This design was run with a modified .lib file in place of the original IHP SG13G2 PDK's. Gate delays, capacitances and power were changed (see the excerpt below), so these are not the results of the original IHP SG13G2. The PDK's .lef, .gds and wire RC files are unchanged.

--- src/rtl/bcd_serial_adder.sv ---
`default_nettype none
// ============================================================================
// Module   : bcd_serial_adder
// Purpose  : Digit-serial packed-BCD adder, one decimal digit per clock, LSD first.
// Revision : 1.0  initial release
// ============================================================================
module bcd_serial_adder #(
    parameter int DIGITS = 4
) (
    input  logic                  clk,
    input  logic                  rst_n,
    input  logic                  start,
    input  logic [4*DIGITS-1:0]   a,
    input  logic [4*DIGITS-1:0]   b,
    input  logic                  cin,
    output logic [4*DIGITS-1:0]   sum,
    output logic                  cout,
    output logic                  busy,
    output logic                  done,
    output logic                  err
);

    localparam logic [1:0] S_IDLE = 2'd0;
    localparam logic [1:0] S_ADD  = 2'd1;
    localparam logic [1:0] S_DONE = 2'd2;
    localparam logic [2:0] LAST_IDX = 3'(DIGITS - 1);

    logic [1:0]          state_q, state_d;
    logic [4*DIGITS-1:0] a_q, a_d, b_q, b_d, sum_q, sum_d;
    logic [2:0]          idx_q, idx_d;
    logic                carry_q, carry_d;
    logic                cout_q, cout_d;
    logic                err_q, err_d;
    logic                busy_q, busy_d;
    logic                done_q, done_d;

    logic [3:0] w_dig_a, w_dig_b, w_dig_sum;
    logic [4:0] w_raw;
    logic       w_dig_carry;

    always_comb begin
        state_d = state_q;
        a_d     = a_q;
        b_d     = b_q;
        sum_d   = sum_q;
        idx_d   = idx_q;
        carry_d = carry_q;
        cout_d  = cout_q;
        err_d   = err_q;
        w_dig_a = 4'd0;
        w_dig_b = 4'd0;

        for (int i = 0; i < DIGITS; i++) begin
            if (idx_q == 3'(i)) begin
                w_dig_a = a_q[4*i +: 4];
                w_dig_b = b_q[4*i +: 4];
            end
        end

        // carry_q is preloaded with cin at capture, so digit 0 needs no special case
        w_raw = {1'b0, w_dig_a} + {1'b0, w_dig_b} + {4'd0, carry_q};
        if (w_raw > 5'd9) begin
            w_dig_sum   = w_raw[3:0] + 4'd6;
            w_dig_carry = 1'b1;
        end else begin
            w_dig_sum   = w_raw[3:0];
            w_dig_carry = 1'b0;
        end

        case (state_q)
            S_IDLE: begin
                if (start) begin
                    a_d     = a;
                    b_d     = b;
                    carry_d = cin;
                    idx_d   = 3'd0;
                    err_d   = 1'b0;
                    state_d = S_ADD;
                end
            end
            S_ADD: begin
                for (int i = 0; i < DIGITS; i++) begin
                    if (idx_q == 3'(i)) begin
                        sum_d[4*i +: 4] = w_dig_sum;
                    end
                end
                carry_d = w_dig_carry;
                if ((w_dig_a > 4'd9) || (w_dig_b > 4'd9)) begin
                    err_d = 1'b1;
                end
                if (idx_q == LAST_IDX) begin
                    cout_d  = w_dig_carry;
                    state_d = S_DONE;
                end else begin
                    idx_d = idx_q + 3'd1;
                end
            end
            S_DONE: begin
                state_d = S_IDLE;
            end
            default: begin
                state_d = S_IDLE;
            end
        endcase

        // Status flags registered from the next state so they align with it exactly
        busy_d = (state_d == S_ADD);
        done_d = (state_d == S_DONE);
    end

    always_ff @(posedge clk or negedge rst_n) begin
        if (!rst_n) begin
            state_q <= S_IDLE;
            a_q     <= '0;
            b_q     <= '0;
            sum_q   <= '0;
            idx_q   <= 3'd0;
            carry_q <= 1'b0;
            cout_q  <= 1'b0;
            err_q   <= 1'b0;
            busy_q  <= 1'b0;
            done_q  <= 1'b0;
        end else begin
            state_q <= state_d;
            a_q     <= a_d;
            b_q     <= b_d;
            sum_q   <= sum_d;
            idx_q   <= idx_d;
            carry_q <= carry_d;
            cout_q  <= cout_d;
            err_q   <= err_d;
            busy_q  <= busy_d;
            done_q  <= done_d;
        end
    end

    assign sum  = sum_q;
    assign cout = cout_q;
    assign err  = err_q;
    assign busy = busy_q;
    assign done = done_q;

endmodule
`default_nettype wire

--- config.mk ---
export PLATFORM = ihp-sg13g2
export DESIGN_NAME = bcd_serial_adder
export DESIGN_NICKNAME = d
export VERILOG_FILES = /design/src/rtl/bcd_serial_adder.sv
export SDC_FILE = /design/constraint.sdc
export NUM_CORES = 1
export LEC_CHECK = 0
export ABC_AREA = 1
export BUFFER_PORTS_ARGS = -buffer_cell sg13g2_buf_2
export CORE_MARGIN = 22
export CORE_UTILIZATION = 33
export DETAILED_ROUTE_END_ITERATION = 10
export LIB_FILES = /design/modified/sg13g2_stdcell_typ_1p20V_25C.lib
export PLACE_DENSITY = 0.57
export SLEW_MARGIN = 20
export SYNTH_ARGS = -nofsm -noshare
export SYNTH_HDL_FRONTEND = slang
export SYNTH_SLANG_ARGS = --single-unit
--- constraint.sdc ---
create_clock -name clk -period 1.6 [get_ports clk]
set_input_delay 0.48 -clock clk [delete_from_list [all_inputs] [get_ports clk]]
set_output_delay 0.48 -clock clk [all_outputs]
set_load 0.05 [all_outputs]
--- ihp-sg13g2_excerpts/config.mk ---
# From ihp-sg13g2/config.mk (excerpt)
# A value set with ?= is a default, which the design's own settings replace.
export DONT_USE_CELLS += \
sg13g2_lgcp_1 \
sg13g2_sighold \
sg13g2_slgcp_1 \
sg13g2_dfrbp_2
export CORE_MARGIN ?= 17.5
export PLACE_DENSITY ?= 0.65
export MIN_ROUTING_LAYER    ?= Metal2
export MAX_ROUTING_LAYER    ?= Metal5
--- ihp-sg13g2_excerpts/tech.lef ---
# From ihp-sg13g2/lef/sg13g2_tech.lef (excerpt)
LAYER Metal2
  TYPE ROUTING ;
  DIRECTION VERTICAL ;
  PITCH 0.48 ;
  WIDTH 0.20 ;
END Metal2
LAYER Metal3
  TYPE ROUTING ;
  DIRECTION HORIZONTAL ;
  PITCH 0.42 ;
  WIDTH 0.20 ;
END Metal3
LAYER Metal4
  TYPE ROUTING ;
  DIRECTION VERTICAL ;
  PITCH 0.48 ;
  WIDTH 0.20 ;
END Metal4
LAYER Metal5
  TYPE ROUTING ;
  DIRECTION HORIZONTAL ;
  PITCH 0.42 ;
  WIDTH 0.20 ;
END Metal5
# From ihp-sg13g2/lef/sg13g2_stdcell.lef (excerpt)
SITE CoreSite
  CLASS CORE ;
  SIZE 0.48 BY 3.78 ;
END CoreSite
--- ihp-sg13g2_excerpts/setRC.tcl ---
# From ihp-sg13g2/setRC.tcl (excerpt)
# Resistance in kohm and capacitance in pF, per um of wire. Final timing uses extracted values instead.
set_layer_rc -layer Metal2 -resistance 2.53519E-03 -capacitance 1.69121E-04
set_layer_rc -layer Metal3 -resistance 1.54329E-03 -capacitance 1.82832E-04
set_layer_rc -layer Metal4 -resistance 6.31424E-04 -capacitance 1.66454E-04
set_layer_rc -layer Metal5 -resistance 6.84051E-04 -capacitance 8.57431E-05
set_wire_rc -signal -resistance 2.07259E-03 -capacitance 1.73072E-04
set_wire_rc -clock -resistance 2.48603E-03 -capacitance 1.44812E-04
--- ihp-sg13g2_excerpts/modified/cells.lib ---
/* modified .lib: these are not the original PDK's values */
/* Excerpt of the modified library that the flow read. It holds, for a selection of cell families,
   the type with the most instances after synthesis (run 1). Some cells of the worst setup path
   after layout (run 1) are included. Delay tables are given for some arcs of that path, cut to the
   rows and columns near its slews and loads. Further tables are examples, with their first few
   index points only. Everything else is left out. */
/* /design/modified/sg13g2_stdcell_typ_1p20V_25C.lib (modified) */
library (sg13g2_stdcell_typ_1p20V_25C) {
  delay_model : table_lookup;
  capacitive_load_unit (1,pf);
  leakage_power_unit : "1pW";
  time_unit : "1ns";
  voltage_unit : "1V";
  input_threshold_pct_fall : 50;
  input_threshold_pct_rise : 50;
  nom_voltage : 1.2;
  output_threshold_pct_fall : 50;
  output_threshold_pct_rise : 50;
  slew_lower_threshold_pct_fall : 20;
  slew_lower_threshold_pct_rise : 20;
  slew_upper_threshold_pct_fall : 80;
  slew_upper_threshold_pct_rise : 80;
  power_lut_template (POWER_7x7ds1) {
    variable_1 : input_transition_time;
    variable_2 : total_output_net_capacitance;
  }
  lu_table_template (TIMING_DELAY_7x7ds1) {
    variable_1 : input_net_transition;
    variable_2 : total_output_net_capacitance;
  }
  power_lut_template (passive_POWER_7x1ds1) {
    variable_1 : input_transition_time;
  }
  cell (sg13g2_a21oi_1) {
    area : 9.072;
    cell_leakage_power : 67.5414;
    pin (Y) {
      direction : "output";
      function : "!((A1*A2)+B1)";
      max_capacitance : 0.3;
      internal_power () {
        related_pin : "B1";
        rise_power (POWER_7x7ds1) {
          index_1 ("0.0186, 0.0966");
          index_2 ("0.001, 0.0234, 0.039");
          values ( \
            "0.00211659, 0.00253889, 0.00249994", \
            "0.00206049, 0.00230401, 0.00234934" \
          );
        }
      }
    }
    pin (A1) {
      direction : "input";
      capacitance : 0.00235086;
      rise_capacitance : 0.00232902;
      fall_capacitance : 0.0023727;
    }
    pin (A2) {
      direction : "input";
      capacitance : 0.0023786;
      rise_capacitance : 0.00241474;
      fall_capacitance : 0.00234246;
    }
    pin (B1) {
      direction : "input";
      capacitance : 0.00224507;
      rise_capacitance : 0.00230006;
      fall_capacitance : 0.00219008;
    }
  }
  cell (sg13g2_a21oi_2) {
    area : 14.5152;
    pin (Y) {
      direction : "output";
      function : "!((A1*A2)+B1)";
      max_capacitance : 0.6;
      timing () {
        related_pin : "A2";
        timing_sense : negative_unate;
        timing_type : combinational;
        cell_rise (TIMING_DELAY_7x7ds1) {
          index_1 ("0.0186, 0.0966, 0.174");
          index_2 ("0.001, 0.0468");
          values ( \
            "0.0382466, 0.139292", \
            "0.0589114, 0.164142", \
            "0.0709013, 0.185018" \
          );
        }
      }
    }
    pin (A1) {
      direction : "input";
      capacitance : 0.00453417;
      rise_capacitance : 0.00449133;
      fall_capacitance : 0.00457701;
    }
    pin (A2) {
      direction : "input";
      capacitance : 0.00474262;
      rise_capacitance : 0.00481366;
      fall_capacitance : 0.00467158;
    }
    pin (B1) {
      direction : "input";
      capacitance : 0.00439929;
      rise_capacitance : 0.00450969;
      fall_capacitance : 0.00428888;
    }
  }
  cell (sg13g2_and2_1) {
    area : 9.072;
    cell_leakage_power : 99.0792;
    pin (X) {
      direction : "output";
      function : "(A*B)";
      max_capacitance : 0.3;
      timing () {
        related_pin : "A";
        timing_sense : positive_unate;
        timing_type : combinational;
        cell_rise (TIMING_DELAY_7x7ds1) {
          index_1 ("0.0186, 0.0966, 0.174");
          index_2 ("0.001, 0.0234");
          values ( \
            "0.0835348, 0.170203", \
            "0.124094, 0.211989", \
            "0.15071, 0.239646" \
          );
        }
      }
    }
    pin (A) {
      direction : "input";
      capacitance : 0.00256799;
      rise_capacitance : 0.00256981;
      fall_capacitance : 0.00256615;
    }
    pin (B) {
      direction : "input";
      capacitance : 0.00256148;
      rise_capacitance : 0.00261539;
      fall_capacitance : 0.00250757;
    }
  }
  cell (sg13g2_buf_1) {
    area : 7.2576;
    cell_leakage_power : 43.0236;
    pin (X) {
      direction : "output";
      function : "A";
      max_capacitance : 0.3;
      timing () {
        related_pin : "A";
        timing_sense : positive_unate;
        timing_type : combinational;
        cell_rise (TIMING_DELAY_7x7ds1) {
          index_1 ("0.0186, 0.0966, 0.174");
          index_2 ("0.001, 0.0234, 0.039");
          values ( \
            "0.0427428, 0.0991709, 0.136646", \
            "0.0713579, 0.128336, 0.165872", \
            "0.0892577, 0.14687, 0.184335" \
          );
        }
      }
    }
    pin (A) {
      direction : "input";
      capacitance : 0.00187861;
      rise_capacitance : 0.00190297;
      fall_capacitance : 0.00185426;
    }
  }
  cell (sg13g2_dfrbpq_1) {
    area : 48.9888;
    cell_leakage_power : 270.573;
    pin (Q) {
      direction : "output";
      function : "IQ";
      max_capacitance : 0.3;
      timing () {
        related_pin : "CLK";
        timing_sense : non_unate;
        timing_type : rising_edge;
        cell_rise (TIMING_DELAY_7x7ds1) {
          index_1 ("0.0186, 0.0966");
          index_2 ("0.001, 0.0234, 0.039");
          values ( \
            "0.123486, 0.175029, 0.209249", \
            "0.153168, 0.205165, 0.239476" \
          );
        }
      }
    }
    pin (CLK) {
      direction : "input";
      capacitance : 0.00221574;
      rise_capacitance : 0.00237548;
      fall_capacitance : 0.00202938;
      internal_power () {
        rise_power (passive_POWER_7x1ds1) {
          index_1 ("0.0186, 0.0966, 0.174");
          values ( \
            "0.0112677, 0.0108737, 0.0109006" \
          );
        }
      }
    }
    pin (D) {
      direction : "input";
      capacitance : 0.0011357;
      rise_capacitance : 0.00112762;
      fall_capacitance : 0.00114378;
    }
    pin (RESET_B) {
      direction : "input";
      capacitance : 0.00406933;
      rise_capacitance : 0.00407727;
      fall_capacitance : 0.0040627;
    }
    ff (IQ,IQN) {
      clear : "RESET_B'";
      clocked_on : "CLK";
      next_state : "D";
    }
  }
  cell (sg13g2_inv_1) {
    area : 5.4432;
    cell_leakage_power : 32.7617;
    pin (Y) {
      direction : "output";
      function : "!(A)";
      max_capacitance : 0.3;
    }
    pin (A) {
      direction : "input";
      capacitance : 0.00212191;
      rise_capacitance : 0.00216021;
      fall_capacitance : 0.00208363;
    }
  }
  cell (sg13g2_inv_2) {
    area : 7.2576;
    pin (Y) {
      direction : "output";
      function : "!(A)";
      max_capacitance : 0.6;
      timing () {
        related_pin : "A";
        timing_sense : negative_unate;
        timing_type : combinational;
        cell_fall (TIMING_DELAY_7x7ds1) {
          index_1 ("0.0186, 0.0966");
          index_2 ("0.001, 0.0468");
          values ( \
            "0.0133232, 0.0551835", \
            "0.0263479, 0.0902817" \
          );
        }
      }
    }
    pin (A) {
      direction : "input";
      capacitance : 0.00419941;
      rise_capacitance : 0.00427454;
      fall_capacitance : 0.00412428;
    }
  }
  cell (sg13g2_mux2_1) {
    area : 18.144;
    cell_leakage_power : 98.5356;
    pin (X) {
      direction : "output";
      function : "(!S*A0)+(S*A1)";
      max_capacitance : 0.3;
      timing () {
        related_pin : "A0";
        timing_sense : positive_unate;
        timing_type : combinational;
        cell_rise (TIMING_DELAY_7x7ds1) {
          index_1 ("0.0186, 0.0966");
          index_2 ("0.001, 0.0234");
          values ( \
            "0.0832059, 0.157582", \
            "0.120608, 0.195335" \
          );
        }
      }
      internal_power () {
        related_pin : "S";
        rise_power (POWER_7x7ds1) {
          index_1 ("0.0186, 0.0966");
          index_2 ("0.001, 0.0234");
          values ( \
            "0.00816909, 0.00851163", \
            "0.00808689, 0.00841206" \
          );
        }
      }
    }
    pin (A0) {
      direction : "input";
      capacitance : 0.00264152;
      rise_capacitance : 0.00268186;
      fall_capacitance : 0.00260118;
    }
    pin (A1) {
      direction : "input";
      capacitance : 0.00274038;
      rise_capacitance : 0.00278056;
      fall_capacitance : 0.0027002;
    }
    pin (S) {
      direction : "input";
      capacitance : 0.00479779;
      rise_capacitance : 0.00484176;
      fall_capacitance : 0.00475383;
    }
  }
  cell (sg13g2_nand2_1) {
    area : 7.2576;
    cell_leakage_power : 33.3107;
    pin (Y) {
      direction : "output";
      function : "!(A*B)";
      max_capacitance : 0.3;
    }
    pin (A) {
      direction : "input";
      capacitance : 0.0024819;
      rise_capacitance : 0.00251777;
      fall_capacitance : 0.00244603;
    }
    pin (B) {
      direction : "input";
      capacitance : 0.00256118;
      rise_capacitance : 0.00266259;
      fall_capacitance : 0.00245977;
    }
  }
  cell (sg13g2_nand2_2) {
    area : 10.8864;
    pin (Y) {
      direction : "output";
      function : "!(A*B)";
      max_capacitance : 0.6;
      timing () {
        related_pin : "A";
        timing_sense : negative_unate;
        timing_type : combinational;
        cell_fall (TIMING_DELAY_7x7ds1) {
          index_1 ("0.0966, 0.174, 0.3294");
          index_2 ("0.001, 0.0468");
          values ( \
            "0.0452577, 0.157993", \
            "0.0562272, 0.191434", \
            "0.070992, 0.244048" \
          );
        }
      }
    }
    pin (A) {
      direction : "input";
      capacitance : 0.00480879;
      rise_capacitance : 0.00488843;
      fall_capacitance : 0.00472917;
    }
    pin (B) {
      direction : "input";
      capacitance : 0.00491329;
      rise_capacitance : 0.00511899;
      fall_capacitance : 0.0047076;
    }
  }
  cell (sg13g2_nor2_1) {
    area : 7.2576;
    cell_leakage_power : 43.1202;
    pin (Y) {
      direction : "output";
      function : "!(A+B)";
      max_capacitance : 0.3;
    }
    pin (A) {
      direction : "input";
      capacitance : 0.00237173;
      rise_capacitance : 0.0023495;
      fall_capacitance : 0.00239396;
    }
    pin (B) {
      direction : "input";
      capacitance : 0.00227687;
      rise_capacitance : 0.00233436;
      fall_capacitance : 0.00221937;
    }
  }
  cell (sg13g2_nor2_2) {
    area : 10.8864;
    pin (Y) {
      direction : "output";
      function : "!(A+B)";
      max_capacitance : 0.3;
      timing () {
        related_pin : "A";
        timing_sense : negative_unate;
        timing_type : combinational;
        cell_rise (TIMING_DELAY_7x7ds1) {
          index_1 ("0.0186, 0.0966");
          index_2 ("0.001, 0.0234, 0.039");
          values ( \
            "0.0386067, 0.104079, 0.148529", \
            "0.0614735, 0.13416, 0.17939" \
          );
        }
      }
    }
    pin (A) {
      direction : "input";
      capacitance : 0.00452659;
      rise_capacitance : 0.00449093;
      fall_capacitance : 0.00456225;
    }
    pin (B) {
      direction : "input";
      capacitance : 0.00437137;
      rise_capacitance : 0.00448587;
      fall_capacitance : 0.00425686;
    }
  }
  cell (sg13g2_o21ai_1) {
    area : 9.072;
    cell_leakage_power : 107.644;
    pin (Y) {
      direction : "output";
      function : "!((A1+A2)*B1)";
      max_capacitance : 0.3;
      timing () {
        related_pin : "A2";
        timing_sense : negative_unate;
        timing_type : combinational;
        cell_rise (TIMING_DELAY_7x7ds1) {
          index_1 ("0.0966, 0.174, 0.3294");
          index_2 ("0.001, 0.0234");
          values ( \
            "0.0835025, 0.239392", \
            "0.103115, 0.272455", \
            "0.13141, 0.333917" \
          );
        }
      }
    }
    pin (A1) {
      direction : "input";
      capacitance : 0.00367499;
      rise_capacitance : 0.00377596;
      fall_capacitance : 0.00357402;
    }
    pin (A2) {
      direction : "input";
      capacitance : 0.00364125;
      rise_capacitance : 0.00384502;
      fall_capacitance : 0.00343749;
    }
    pin (B1) {
      direction : "input";
      capacitance : 0.0034985;
      rise_capacitance : 0.00359659;
      fall_capacitance : 0.00340041;
    }
  }
  cell (sg13g2_xnor2_1) {
    area : 14.5152;
    cell_leakage_power : 105.174;
    pin (Y) {
      direction : "output";
      function : "!(A^B)";
      max_capacitance : 0.3;
      timing () {
        related_pin : "B";
        timing_sense : non_unate;
        timing_type : combinational;
        cell_rise (TIMING_DELAY_7x7ds1) {
          index_1 ("0.0186, 0.0966");
          index_2 ("0.001, 0.0234, 0.039");
          values ( \
            "0.0414832, 0.158585, 0.237805", \
            "0.0663864, 0.190276, 0.269752" \
          );
        }
      }
    }
    pin (A) {
      direction : "input";
      capacitance : 0.00579044;
      rise_capacitance : 0.00582463;
      fall_capacitance : 0.00575626;
    }
    pin (B) {
      direction : "input";
      capacitance : 0.00524096;
      rise_capacitance : 0.0052629;
      fall_capacitance : 0.00521902;
    }
  }
}
Results with the modified .lib:
# Use of the excerpt's cells after synthesis (run 1)
# synth_cell_usage
lib_cell,count,area_um2
dfrbpq_1,56,2743.4
nor2_1,42,304.8
a21oi_1,38,344.7
inv_1,33,179.6
mux2_1,23,417.3
nand2_1,19,137.9
o21ai_1,10,90.7
xnor2_1,6,87.1
buf_1,4,29.0
nand2_2,3,32.7
nor2_2,3,32.7
a21oi_2,2,29.0
and2_1,1,9.1
inv_2,1,7.3
types not in the excerpt (9),25,283.0
all cells,266,4728.3

# Worst setup path after layout (run 1), arc by arc
# With extracted wires. A load is pins plus wire; the timer also models wire resistance, so a delay can differ from the table's value at that load.
# layout_launch
path_kind,register to register
launch_clock_arrival_ns,0.1946
# layout_path_arcs
lib_cell,pins,edge_in_out,wire_delay_in_ns,in_slew_ns,fanout,load_cap_pF,arc_delay_ns,out_arrival_ns
dfrbpq_1,CLK->Q,rise->rise,0.0000,0.0448,4,0.0192,0.1755,0.3701
inv_2,A->Y,rise->fall,0.0001,0.0676,3,0.0118,0.0346,0.4048
nor2_2,B->Y,fall->rise,0.0001,0.0242,6,0.0257,0.1063,0.5112
nand2_2,A->Y,rise->fall,0.0002,0.1182,6,0.0332,0.1313,0.6427
o21ai_1,A2->Y,fall->rise,0.0008,0.1145,1,0.0059,0.1229,0.7664
nor3_2,C->Y,rise->fall,0.0001,0.0985,3,0.0158,0.0676,0.8340
nor2_2,A->Y,fall->rise,0.0002,0.0519,2,0.0063,0.0646,0.8989
nand2b_1,A_N->Y,rise->rise,0.0001,0.0459,1,0.0059,0.0726,0.9716
xnor2_1,B->Y,rise->rise,0.0000,0.0418,4,0.0192,0.1457,1.1174
nand2_2,B->Y,rise->fall,0.0002,0.1617,3,0.0130,0.0949,1.2124
a21oi_2,A2->Y,fall->rise,0.0001,0.0593,3,0.0121,0.0740,1.2865
xnor2_1,B->Y,rise->rise,0.0001,0.0567,4,0.0174,0.1416,1.4283
a21oi_1,A1->Y,rise->fall,0.0001,0.1546,1,0.0031,0.0704,1.4988
# layout_path_end
t_arrival_ns,1.4988
t_required_ns,1.6934
setup_slack_ns,0.1945

Results with the modified .lib:
==> impl_metrics.toml, run 1 <==
[synth]
ys_seq_area_frac = 0.5802
syn-cell-area_sq_um = 4728
syn_nets = 302
synth.avg_cell_area_sq_um = 17.78
synthCells = 266
yosys_warnings = 1
synth.distinct_cells = 23
synth_compound_gate_area_share = 0.1097
synth-xor-area-share = 0.01842
synthMuxAreaShare = 0.08826
synthSimpleGateAreaFrac = 0.1504
ys_seq_elements = 56
synth_comb_area_leader = "simple AND/OR/NAND/NOR gates"

[global_routing]
grt.total_usage = 0.04860
grt-ovfl-total = 0
grt_start_max_net_pins = 9
antenna_found_initial = 0
grt_pass1_wl_microns = 14370
grt_pass1_vias = 2243

[setup_path]
timing.reg2reg.setup_slack_ns = 0.19
path_class = "register to register"
r2r_end = "sum[9]"
r2r-start = "idx_q[0]"
critPathCaptureType = "register"
crit_fanout = 6
cp-start-kind = "register"
worst_ep_required_time_ns = 1.69
worstPathArrival_ns = 1.50
rr_worst_depth = 12

[hold_path]
hold_path_class = "register to register"
holdPathEnd = "b_q[5]"
hold_path_depth = 2
worstHoldStart = "b_q[5]"

[clock_network]
clk_pin_slew_ns = 0.04
ctsHoldBuffers = 0
numCtsBuffers = 9
post_cts_resized = 0
clock-sinks = 56
cts_root_buffer = "buf_4"
insertion_delay_ns = 0.19
htreeDepth = 3
cts_tree = "done"
cts_setup_buffers = 0
clk_path_buf_depth = 2

[finish]
finish.utilization = 0.3894
nNetsFinal = 383
fillerInstances = 900
drive_above_1_share = 0.2290
syn_to_final_growth_pct = 15.35
antennaDiodeCount = 0
final_cell_mix = "buf_2, dfrbpq_1, nor2_1"
final_common_cell = "buf_2"

[routing]
wl_metal4_microns = 77
firstDrtPassIters = 4
wl_microns = 9214
metal2Wirelength_microns = 4671
antenna_left = 0
viasPerCell = 5.823
drtIter0Drc = 80
vias = 2009
wl_metal3_microns = 4465
post_drt_wl_per_cell_microns = 26.71
drc = 0

[die]
die_x_microns = 163.7
rows = 31
start_util = 0.3376
taps = 0
ioPinCount = 56
die_y_microns = 163.7
fp.dieArea_sq_um = 26800
coreArea_sq_um = 14010

[sta]
holdWs_ns = 0.2219
period_minus_slack_ns = 1.405
fin_crit_sh = 0.8784
drv_slew = 0
fmax_mhz = 711.5
setup_violations = 0
slew_headroom = 0.8852
finClkSkew_ns = 0.007784
drv_fanout = 0
tightestPinTransition_ns = 0.2878
rsz0062_at_grt = "no"
setup-tns-final_ns = 0
finalHoldViolCount = 0

[status]
status = "completed"

[placed_design]
post-dp-hpwl_microns = 7391
portBuffers = 55
gp_congestion = 0.5024

[flow_run]
maxCapViolations = 0
## cells in the mapped netlist (all sizes together)
cell type  count  area share
o21ai         10       0.019
nor3           4       0.012
and2           1      0.0019
nand2         22       0.036
xnor2          6       0.018
a221oi         3      0.0092
mux2          23       0.088
a22oi          1      0.0023
a21oi         40       0.079
nand2b         2      0.0038
nor2          45       0.071
nand3          8       0.015
dfrbpq        56        0.58
nor2b          5      0.0096
inv           35       0.042
buf            5       0.011
## layer usage
layer	global-route usage	part of all wire
Metal2	0.1129	0.51
Metal3	0.08393	0.48
Metal4	0.0008631	0.0084
Metal5	0	0
## registers in the layout (all words and copies together), names as in the netlist
signal	flops
cout	1
done	1
b_q	16
idx_q	3
carry_q	1
busy	1
a_q	16
sum	16
err	1
## worst max-delay path, stage by stage (launching register included)
cell	delay, ns
dfrbpq_1	0.18
inv_2	0.03
nor2_2	0.11
nand2_2	0.13
o21ai_1	0.12
nor3_2	0.07
nor2_2	0.06
nand2b_1	0.07
xnor2_1	0.15
nand2_2	0.09
a21oi_2	0.07
xnor2_1	0.14
a21oi_1	0.07
## stage by stage
| stage | instance area (sq um) | setup slack, ns | std cells |
|---|---|---|---|
| after global routing | 5454 | 0.02331 | 345 |
| after detailed placement | 5323 | 0.1782 | 336 |
| final | 5454 | 0.1945 | 345 |
| after global placement | 5323 | 0.2000 | 336 |
| after CTS | 5454 | 0.1670 | 345 |
| after floorplan | 4728 | 0.4250 | 266 |
## area by class of cell
class | instances | area, sq um | area share
Clock buffer | 9 | 130.6 | 0.02395
Inverter | 35 | 197.8 | 0.03626
Multi-Input combinational cell | 170 | 1735 | 0.3180
Sequential cell | 56 | 2743 | 0.5030
Timing Repair Buffer | 75 | 647.7 | 0.1188
## logic make-up (layout without fill, tap and decap cells)
| family | after synthesis | count (layout) |
|---|---|---|
| compound gates | 54 | 54 |
| xor+xnor | 6 | 6 |
| flops | 56 | 56 |
| buf+inv | 40 | 119 |
| mux | 23 | 23 |
| simple gates | 87 | 87 |
## how the worst max path moves through the flow
stage	startpoint	to	slack [ns]	depth (start not counted)
floorplan	start	a_q[10]	0.42	5
global placement	idx_q[1]	sum[9]	0.20	12
detailed placement	idx_q[1]	sum[9]	0.18	12
CTS	idx_q[0]	sum[9]	0.17	12
global route	idx_q[0]	sum[9]	0.02	13
finish	idx_q[0]	sum[9]	0.19	12
Power of run 1 is left out: the tool's default activity adds up to more than one toggle a clock period on the data nets, which glitch-free logic cannot reach.
==> inputs of run 2 (changes only) <==
--- a/config.mk
+++ b/config.mk
@@ -6,12 +6,13 @@
 export NUM_CORES = 1
 export LEC_CHECK = 0
 export ABC_AREA = 1
+export ABC_CLOCK_PERIOD_IN_PS = 1750
 export BUFFER_PORTS_ARGS = -buffer_cell sg13g2_buf_2
 export CORE_MARGIN = 22
 export CORE_UTILIZATION = 33
 export DETAILED_ROUTE_END_ITERATION = 10
 export LIB_FILES = /design/modified/sg13g2_stdcell_typ_1p20V_25C.lib
-export PLACE_DENSITY = 0.57
+export PLACE_DENSITY = 0.5
 export SLEW_MARGIN = 20
 export SYNTH_ARGS = -nofsm -noshare
 export SYNTH_HDL_FRONTEND = slang
==> constraint.sdc (replaced) <==
create_clock -name clk -period 1.75 [get_ports clk]
set_input_delay 0.525 -clock clk [delete_from_list [all_inputs] [get_ports clk]]
set_output_delay 0.525 -clock clk [all_outputs]
set_load 0.05 [all_outputs]
Results with the modified .lib:
==> impl_metrics.toml, run 2 (synthesized netlist as in run 1, its figures left out) <==
[die]
taps = 0
start_util = 0.3376
die_y_microns = 163.7
coreArea_sq_um = 14010
die_x_microns = 163.7
fp.dieArea_sq_um = 26800
rows = 31
ioPinCount = 56

[setup_path]
crit_fanout = 8
worstSetupStartpoint = "idx_q[1]"
r2r_end = "sum[7]"
timing.reg2reg.setup_slack_ns = 0.36
rr_worst_depth = 11
path_class = "register to register"
worstPathArrival_ns = 1.48
cp-start-kind = "register"
critPathCaptureType = "register"
r2r-start = "idx_q[1]"
worst_ep_required_time_ns = 1.84

[finish]
nNetsFinal = 378
drive_above_1_share = 0.2265
antennaDiodeCount = 0
design_area_sq_um = 5414
syn_to_final_growth_pct = 14.51
final_common_cell = "dfrbpq_1"
final_cell_mix = "dfrbpq_1, buf_2, nor2_1"

[sta]
slew_headroom = 0.8922
rsz0062_at_grt = "no"
finalHoldViolCount = 0
drv_slew = 0
drv_fanout = 0
tightestPinTransition_ns = 0.2704
finClkSkew_ns = 0.003256
setup-tns-final_ns = 0
period_minus_slack_ns = 1.387
holdWs_ns = 0.2278
fin_crit_sh = 0.7924
setup_violations = 0
fin_ws_ns = 0.3633
fmax_mhz = 721.1

[routing]
vias = 1944
firstDrtPassIters = 4
drc = 0
wl_microns = 8926
post_drt_wl_per_cell_microns = 26.25
drtIter0Drc = 54
antenna_left = 0
viasPerCell = 5.718

[placed_design]
gp_congestion = 0.5285
dpl_cell_area_sq_um = 5284
post-dp-hpwl_microns = 7233
portBuffers = 55
pre_cts_ws_ns = 0.3418

[global_routing]
grt.total_usage = 0.04747
antenna_found_initial = 0
grt_pass1_vias = 2219
grt-ovfl-total = 0
grt_start_max_net_pins = 9
grt_pass1_wl_microns = 13840

[hold_path]
hold_path_class = "register to register"
hold_path_depth = 2
worstHoldStart = "b_q[13]"
holdPathEnd = "b_q[13]"

[clock_network]
clk_path_buf_depth = 2
htreeDepth = 3
cts_root_buffer = "buf_4"
cts_tree = "done"
clock-sinks = 56
insertion_delay_ns = 0.19
numCtsBuffers = 9
clk_pin_slew_ns = 0.04
cts_setup_buffers = 0
ctsHoldBuffers = 0
post_cts_resized = 0

[flow_run]
maxCapViolations = 0

[status]
status = "completed"
[run 2: per-layer routing]
layer   vias to the layer above  routed length, microns  track usage
Metal5                        -                       0            0
Metal1                     1072                       -            -
Metal3                        9                    4708      0.08788
Metal4                        0                      47            0
Metal2                      863                    4170       0.1034
[run 2: critical path, cell delays in order, from the launching register on]
cell	delay, ns
dfrbpq_1	0.23
inv_4	0.05
nor3_2	0.15
nand2_1	0.08
o21ai_1	0.06
nor3_2	0.06
nor2_2	0.06
nand2b_1	0.07
xnor2_1	0.16
a21oi_1	0.08
o21ai_1	0.22
a21oi_1	0.08
[run 2: through the flow]
stage	instances	util
3_5_place_dp	331	0.3773
2_1_floorplan	266	-
5_1_grt	340	0.3866
6_report	340	0.3866
4_1_cts	340	0.3866
3_3_place_gp	331	0.3773
[run 2: worst max path at each step]
stage / endpoint / depth (start not counted)
2_1_floorplan: a_q[10] / 5
3_3_place_gp: sum[3] / 13
3_5_place_dp: sum[3] / 12
4_1_cts: sum[3] / 13
5_1_grt: sum[7] / 12
6_report: sum[7] / 11
[run 2: layout make-up]
cell class | instances | area [sq um]
fillers | 918 | 8591
flip-flops and latches | 56 | 2743
multi-input cells | 170 | 1735
repair buffers | 70 | 607.8
inverters | 35 | 197.8
clock buffers | 9 | 130.6
Power of run 2 is left out for the same reason.
